==> src/rtl/increment.sv <==
// Registered WIDTH-bit incrementer built on an explicit half-adder ripple chain.
// Define INCREMENT_SAT_EN to clamp all-ones at all-ones instead of wrapping to zero.

module increment_ha (
    input  logic a,
    input  logic cin,
    output logic s,
    output logic cout
);
    assign s    = a ^ cin;
    assign cout = a & cin;
endmodule

module increment #(
    parameter int WIDTH = 8
) (
    input  logic             clk,
    input  logic             rst_n,
    input  logic             in_valid,
    input  logic [WIDTH-1:0] A,
    output logic [WIDTH-1:0] Incremented_result,
    output logic             out_valid,
    output logic             carry_out,
    output logic             result_zero
);
    logic [WIDTH:0]   c;
    logic [WIDTH-1:0] sum;
    logic [WIDTH-1:0] nxt;

    assign c[0] = 1'b1;

    for (genvar i = 0; i < WIDTH; i++) begin : g_chain
        increment_ha u_ha (
            .a    (A[i]),
            .cin  (c[i]),
            .s    (sum[i]),
            .cout (c[i+1])
        );
    end

`ifdef INCREMENT_SAT_EN
    // A carry out of the MSB only happens for all-ones, so clamp there.
    assign nxt = c[WIDTH] ? {WIDTH{1'b1}} : sum;
`else
    assign nxt = sum;
`endif

    // Data registers load only on in_valid so an undriven A cannot leak in.
    always_ff @(posedge clk or negedge rst_n) begin
        if (!rst_n) begin
            Incremented_result <= '0;
            out_valid          <= 1'b0;
            carry_out          <= 1'b0;
            result_zero        <= 1'b0;
        end else begin
            out_valid <= in_valid;
            if (in_valid) begin
                Incremented_result <= nxt;
                carry_out          <= c[WIDTH];
                result_zero        <= (nxt == '0);
            end
        end
    end
endmodule

==> config.mk <==
export PLATFORM = ihp-sg13g2
export DESIGN_NAME = increment
export DESIGN_NICKNAME = d
export VERILOG_FILES = /design/src/rtl/increment.sv
export SDC_FILE = /design/constraint.sdc
export NUM_CORES = 1
export LEC_CHECK = 0
export BUFFER_PORTS_ARGS = -buffer_cell sg13g2_buf_2
export CELL_PAD_IN_SITES_DETAIL_PLACEMENT = 1
export CELL_PAD_IN_SITES_GLOBAL_PLACEMENT = 1
export CORE_AREA = 25 25 88 91
export CTS_CLUSTER_SIZE = 8
export DETAILED_ROUTE_END_ITERATION = 10
export DIE_AREA = 0 0 113 116
export PLACE_DENSITY = 0.6
export SYNTH_ARGS = -nofsm -noshare
export SYNTH_HDL_FRONTEND = slang
export SYNTH_SLANG_ARGS = --single-unit
==> constraint.sdc <==
create_clock -name clk -period 1.2 [get_ports clk]
set_input_delay 0.3 -clock clk [delete_from_list [all_inputs] [get_ports clk]]
set_output_delay 0.3 -clock clk [all_outputs]
set_load 0.03 [all_outputs]
==> metrics.yaml, run 1 <==
sta:
  finalSetupViolCount: 0
  setup_ws_ps: 390
  slew_headroom: 0.908
  hold_violations: 0
  tightest_slew_ps: 232
  tns_ps: 0
  period_needed_ps: 810
  drv_fanout: 0
  drv_slew: 0
  fin_worst_skew_ps: 0
  finalCritPeriodShare: 0.675
  rsz0062_at_grt: "false"
  timing.fmax_mhz: 1230
pwr:
  p_leak_nw: 177
  p_per_area_nw_per_um2: 631
  vdd_drop_max_mv: 0.999
global_route:
  grt.total_usage: 0.0235
  antenna_found_initial: 0
  first_global_vias: 465
  globalRouteOverflowTotal: 0
  grt_pass1_wl_mm: 3.16
  grt_max_degree: 9
detailed_routing:
  drt_pass1_iterations: 4
  dr.first_iter.drc_count: 18
  wire_per_inst_um: 26.7
  drc_errors: 0
  drt_wl_total_mm: 2.09
  antenna_left: 0
  via_per_inst: 5.55
  vias: 433
clock_network:
  hold_buffers: 0
  cts_tree: "built"
  cts_buffers: 3
  clk_transition_reported_paths_ps: 60
  max-clock-path-buffers: 2
  clkSinkCount: 10
  clockRootBuffer: "buf_2"
  clock_latency_ps: 160
  cts.repair.resized: 0
  cts_setup_buffers: 0
  h-tree-depth: 1
yosys:
  postSynthCellCount: 54
  syn-num-nets: 65
  synth.distinct_cells: 18
  ys.flop_type: "dfrbpq_1"
  postSynthAreaPerCell_um2: 17.0
  synth_top_area_cell: "dfrbpq_1"
  synth-seq-area-share: 0.535
  syn_area_um2: 916
  synthTopCellsByArea: "dfrbpq_1, nand2_1, nand4_1"
  yosysMostFrequentCell: "dfrbpq_1"
  synth_common_cells: "dfrbpq_1, nand2_1"
  ys_seq_elements: 10
  synth_top_area_share: 0.535
  synth_warnings: 1
worst_setup_path:
  worstSetupPathType: "primary input to register"
  required_ps: 1240
  cpLargestDelayFamily: "simple AND/OR/NAND/NOR gates"
  crit_fanout: 6
  crit_path_cell_trace: "buf_2 -> and4_1 -> nand4_1 -> nand3_1"
  critPathArrivalTime_ps: 850
  cp_num_buf_inv: 1
  end_kind: "register"
  slowest_delay_ps: 250
  r2r_cells: 2
  worst-path-stages: 4
  startpoint_type: "primary input"
  cpMaxStageDelayCell: "and4_1"
worst_hold_path:
  hold_path_class: "register to register"
  holdPathStages: 2
place:
  hpwl_mm: 1.74
  io_buffers: 21
  placed_area_um2: 1090
  gp_congestion: 0.495
  pre_cts_ws_ps: 228
die:
  initial_core_util: 0.229
  num_rows: 17
  coreArea_um2: 4010
  fp.dieH_um: 116
  tapCellCount: 0
  dieWidth_um: 113
  io_pins: 22
  die_area_um2: 13100
finish:
  fillers: 304
  multiInputGateArea_um2: 367
  final_area_um2: 1120
  nNetsFinal: 91
  regArea_um2: 490
  synthToLayoutAreaGrowth_pct: 22.2
  diodes: 0
  drive_gt1_frac: 0.333
flow_run:
  cap_violations: 0
run_status:
  outcome: "complete, no violations"
-- routing by layer --
| layer | up-vias | global-route usage | routed length, um |
|---|---|---|---|
| Metal5 | - | 0 | 0 |
| Metal4 | 0 | 0 | 3 |
| Metal3 | 2 | 0.0333 | 873 |
| Metal2 | 191 | 0.0636 | 1210 |
| Metal1 | 240 | - | - |
-- worst paths after layout --
check                                      start  slack, ps                     to
min reg2reg                Incremented_result[0]        300  Incremented_result[0]
min                        Incremented_result[0]        300  Incremented_result[0]
max reg2reg                          result_zero        770            result_zero
max                                         A[0]        390  Incremented_result[7]
min in group asynchronous                  rst_n        310  Incremented_result[3]
max in group asynchronous                  rst_n        590  Incremented_result[6]
-- stage by stage --
stage,power [mW],instances,hold WS (ps),utilization
finish,0.706,78,300,0.279
global route,0.742,78,296,0.279
CTS,0.714,78,301,0.279
detailed placement,0.598,75,284,0.272
global placement,0.597,75,288,0.272
floorplan,0.543,54,332,-
-- worst reg2reg max path, stage delays in order (launching register included) --
cell and delay, ps:
dfrbpq_1 200, inv_1 40, o21ai_1 70
-- report_power, final --
part	total, mW	internal, mW	switching [mW]
clock	0.117	0.0497	0.0672
sequential	0.481	0.473	0.00789
combinational	0.108	0.0400	0.0679
-- cells by family (layout without fill, tap and decap cells) --
logic type                Yosys count  count (layout)  share of synthesized area
xor gates and xnor gates            4               4                     0.0634
AOI/OAI and AO/OA                   9               9                     0.0990
DFF                                10              10                      0.535
buffers and inverters               7              31                     0.0653
and+or+nand+nor                    24              24                      0.238
-- placed cells by master (no fill, tap or decap) --
cell,Yosys,layout
buf_2,0,25
dfrbpq_1,10,10
nand2_1,8,8
nor2_1,4,4
a21oi_1,4,4
inv_1,4,4
nand4_1,4,4
nand3_1,4,4
o21ai_1,3,3
xnor2_1,2,2
xor2_1,2,2
buf_1,2,2
and2_1,1,1
or4_1,1,1
and4_1,1,1
and3_1,1,1
a21o_1,1,1
a21o_2,1,1
-- cell type report --
| class | count | share of cell area |
|---|---|---|
| clock buffers | 3 | 0.0243 |
| multi-input cells | 37 | 0.327 |
| inverters | 4 | 0.0194 |
| flip-flops and latches | 10 | 0.438 |
| repair buffers | 24 | 0.191 |
-- state kept, by name (all words and copies together), names as in the netlist --
register / flops
Incremented_result: 8
out_valid: 1
result_zero: 1
No activity file was read; power rests on OpenSTA's default activity.
==> run 2: changes to the inputs <==
==> constraint.sdc (replaced) <==
create_clock -name clk -period 0.8 [get_ports clk]
set_input_delay 0.2 -clock clk [delete_from_list [all_inputs] [get_ports clk]]
set_output_delay 0.2 -clock clk [all_outputs]
set_load 0.03 [all_outputs]
==> metrics.yaml, run 2 (synthesis gave the netlist of run 1 again) <==
place:
  hpwl_mm: 1.86
  dp_cells: 81
  io_buffers: 21
  pre_cts_ws_ps: -49.4
  gp_congestion: 0.495
clock_network:
  clk_transition_reported_paths_ps: 60
  max-clock-path-buffers: 2
  cts_buffers: 3
  h-tree-depth: 1
  cts_setup_buffers: 0
  cts.repair.resized: 0
  clock_latency_ps: 160
  clockRootBuffer: "buf_2"
  clkSinkCount: 10
  cts_tree: "built"
  hold_buffers: 0
worst_setup_path:
  end_kind: "primary output"
  cpLargestDelayFamily: "flip-flops"
  slowest_delay_ps: 210
  r2r_start: "result_zero"
  critPathArrivalTime_ps: 500
  worstSetupPathType: "register to primary output"
  crit_start: "result_zero"
  required_ps: 600
  r2r_end: "result_zero"
  crit_fanout: 3
  worst-path-stages: 1
  startpoint_type: "register"
  cp_num_buf_inv: 1
  r2r_cells: 2
  cpMaxStageDelayCell: "dfrbpq_1"
  crit_end: "result_zero"
  r2r_slack_ps: 360
  crit_path_cell_trace: "buf_2"
finish:
  largest_register_ffs: 8
  final_common_cell: "buf_2"
  nNetsFinal: 97
  final_core_util: 0.290
  final_cell_mix: "buf_2, dfrbpq_1, nand2_1, buf_1"
  multiInputGateArea_um2: 367
  regArea_um2: 490
  final_cells: 84
  largest_register: "Incremented_result"
  drive_gt1_frac: 0.310
  fillers: 312
  synthToLayoutAreaGrowth_pct: 26.9
  diodes: 0
  reg_top3: "Incremented_result x8, out_valid x1, result_zero x1"
global_route:
  antenna_found_initial: 0
  first_global_vias: 560
  grt_max_degree: 9
  globalRouteOverflowTotal: 0
  grt_pass1_wl_mm: 3.54
  grt.total_usage: 0.0252
die:
  tapCellCount: 0
  io_pins: 22
  dieWidth_um: 113
  num_rows: 17
  initial_core_util: 0.229
  fp.dieH_um: 116
  coreArea_um2: 4010
  die_area_um2: 13100
detailed_routing:
  drt_pass1_iterations: 4
  drc_errors: 0
  dr.first_iter.drc_count: 20
  antenna_left: 0
  wire_per_inst_um: 26.4
  drt_wl_total_mm: 2.22
  via_per_inst: 5.63
  vias: 473
sta:
  finalCritPeriodShare: 0.872
  drv_slew: 0
  hold_violations: 0
  slew_headroom: 0.943
  fin_worst_skew_ps: 0
  timing.fmax_mhz: 1430
  period_needed_ps: 698
  tightest_slew_ps: 143
  finalSetupViolCount: 0
  setup_ws_ps: 102
  drv_fanout: 0
  rsz0062_at_grt: "false"
pwr:
  vdd_drop_max_mv: 2.88
  p_per_area_nw_per_um2: 923
  p_leak_nw: 173
flow_run:
  cap_violations: 0
run_status:
  outcome: "complete, no violations"
worst_hold_path:
  hold_start: "A[7]"
  hold_path_class: "primary input to register"
run 2: cell count changes in the layout (fill, tap and decap cells not counted):
cell   previous run  this run
buf_1             2         8
run 2: routing by layer:
layer,wire length (um),share of wire,up-vias,track usage
Metal1,-,-,252,-
Metal2,1270,0.57,221,0.0658
Metal3,948,0.43,0,0.0378
Metal4,0,0,0,0
Metal5,0,0,-,0
run 2: how the worst min path moves through the flow:
stage | slack, ps | depth (start not counted) | end
floorplan | 230 | 0 | out_valid
global placement | 280 | 2 | Incremented_result[0]
detailed placement | 290 | 2 | Incremented_result[4]
CTS | 230 | 3 | result_zero
global route | 230 | 3 | result_zero
finish | 230 | 3 | result_zero
run 2: worst register-to-register path, stage by stage (launching register included):
cell and delay (ps):
dfrbpq_1 210, inv_1 40, o21ai_1 70
run 2: layout make-up:
type	instances	area share
flip-flops and latches	10	0.421
multi-input cells	37	0.315
repair buffers	30	0.222
clock buffers	3	0.0234
inverters	4	0.0187
run 2: where the power goes:
group | total (mW) | internal [mW] | switching (mW)
combinational | 0.167 | 0.0642 | 0.102
sequential | 0.722 | 0.709 | 0.0134
clock | 0.184 | 0.0749 | 0.109
run 2: metrics by stage:
stage                     power [mW]  area [um2]  TNS, ps  hold WS (ps)
after floorplan                0.815         916        0           232
after global placement         0.901        1140     -110           283
after detailed placement       0.905        1140     -151           289
after CTS                       1.09        1160        0           227
after global routing            1.13        1160        0           233
final                           1.07        1160        0           227
==> run 3: changes to the inputs <==
==> constraint.sdc (replaced) <==
create_clock -name clk -period 0.9 [get_ports clk]
set_input_delay 0.225 -clock clk [delete_from_list [all_inputs] [get_ports clk]]
set_output_delay 0.225 -clock clk [all_outputs]
set_load 0.03 [all_outputs]
==> metrics.yaml, run 3 (synthesis gave the netlist of run 1 again) <==
clock_network:
  cts.repair.resized: 0
  cts_tree: "built"
  clk_transition_reported_paths_ps: 60
  cts_buffers: 3
  hold_buffers: 0
  max-clock-path-buffers: 2
  clock_latency_ps: 160
  cts_setup_buffers: 0
  h-tree-depth: 1
  clockRootBuffer: "buf_2"
  clkSinkCount: 10
finish:
  final_common_cell: "buf_2"
  final_area_um2: 1160
  reg_top3: "Incremented_result x8, out_valid x1, result_zero x1"
  fillers: 299
  multiInputGateArea_um2: 367
  final_core_util: 0.289
  regArea_um2: 490
  largest_register: "Incremented_result"
  synthToLayoutAreaGrowth_pct: 26.3
  nNetsFinal: 94
  drive_gt1_frac: 0.333
  diodes: 0
  largest_register_ffs: 8
  final_cell_mix: "buf_2, dfrbpq_1, nand2_1"
die:
  num_rows: 17
  die_area_um2: 13100
  tapCellCount: 0
  dieWidth_um: 113
  io_pins: 22
  fp.dieH_um: 116
  initial_core_util: 0.229
  coreArea_um2: 4010
worst_setup_path:
  crit_fanout: 6
  worstSetupPathType: "primary input to register"
  required_ps: 940
  startpoint_type: "primary input"
  end_kind: "register"
  critPathArrivalTime_ps: 760
global_route:
  grtUsagemetal3: 0.0336
  globalRouteOverflowTotal: 0
  metal2_usage: 0.0689
  busiest_layer: "Metal2"
  use_metal4: 0
  grt_pass1_wl_mm: 3.47
  grt_max_degree: 9
  grt.total_usage: 0.0247
  first_global_vias: 512
  antenna_found_initial: 0
detailed_routing:
  drt_pass1_iterations: 3
  vias: 464
  antenna_left: 0
  dr.first_iter.drc_count: 5
  drt_wl_total_mm: 2.23
  via_per_inst: 5.73
  drc_errors: 0
  wire_per_inst_um: 27.5
sta:
  drv_slew: 0
  finalCritPeriodShare: 0.803
  slew_headroom: 0.944
  hold_violations: 0
  fin_worst_skew_ps: 0
  period_needed_ps: 723
  setup_ws_ps: 177
  tns_ps: 0
  finalSetupViolCount: 0
  rsz0062_at_grt: "false"
  drv_fanout: 0
  tightest_slew_ps: 140
  timing.fmax_mhz: 1380
pwr:
  p_leak_nw: 176
  vdd_drop_max_mv: 3.49
  total_power_uw: 952
  p_per_area_nw_per_um2: 823
place:
  pre_cts_ws_ps: -2.59
  gp_congestion: 0.499
  io_buffers: 21
  hpwl_mm: 1.85
  placed_area_um2: 1130
run_status:
  outcome: "complete, no violations"
flow_run:
  cap_violations: 0
worst_hold_path:
  hold_path_class: "primary input to register"
run 3: cell types whose count changed in the layout (fill, tap and decap cells not counted):
cell,before,now
buf_1,8,4
buf_8,0,1
run 3: critical path: stages:
cell and delay [ps]:
buf_2 70, and4_1 250, a21o_1 140, nand3_1 80
run 3: worst paths after layout:
| check | start | end | slack (ps) | depth (start not counted) |
|---|---|---|---|---|
| max | A[1] | Incremented_result[7] | 180 | 4 |
| min in group asynchronous | rst_n | Incremented_result[3] | 310 | 1 |
| max in group asynchronous | rst_n | Incremented_result[7] | 420 | 2 |
| min | A[7] | result_zero | 250 | 3 |
| max reg2reg | Incremented_result[1] | Incremented_result[1] | 450 | 2 |
| min reg2reg | Incremented_result[4] | Incremented_result[4] | 310 | 2 |
run 3: area by class of cell:
class / count / share of cell area
Timing Repair Buffer: 27 / 0.218
Sequential cell: 10 / 0.423
Inverter: 4 / 0.0188
Clock buffer: 3 / 0.0235
Multi-Input combinational cell: 37 / 0.317
run 3: layer usage:
metal | vias up | routed length (um)
Metal1 | 245 | -
Metal4 | 0 | 0
Metal3 | 0 | 897
Metal5 | - | 0
Metal2 | 219 | 1330
run 3: metrics by stage:
step,std cells,hold slack [ps]
after global routing,81,249
after floorplan,54,257
after global placement,78,287
after detailed placement,78,286
final,81,254
after CTS,81,252
run 3: where the power goes:
| part | switching, mW | internal [mW] | total (mW) |
|---|---|---|---|
| logic | 0.0930 | 0.0587 | 0.152 |
| registers | 0.0119 | 0.630 | 0.642 |
| clock network | 0.0916 | 0.0664 | 0.158 |
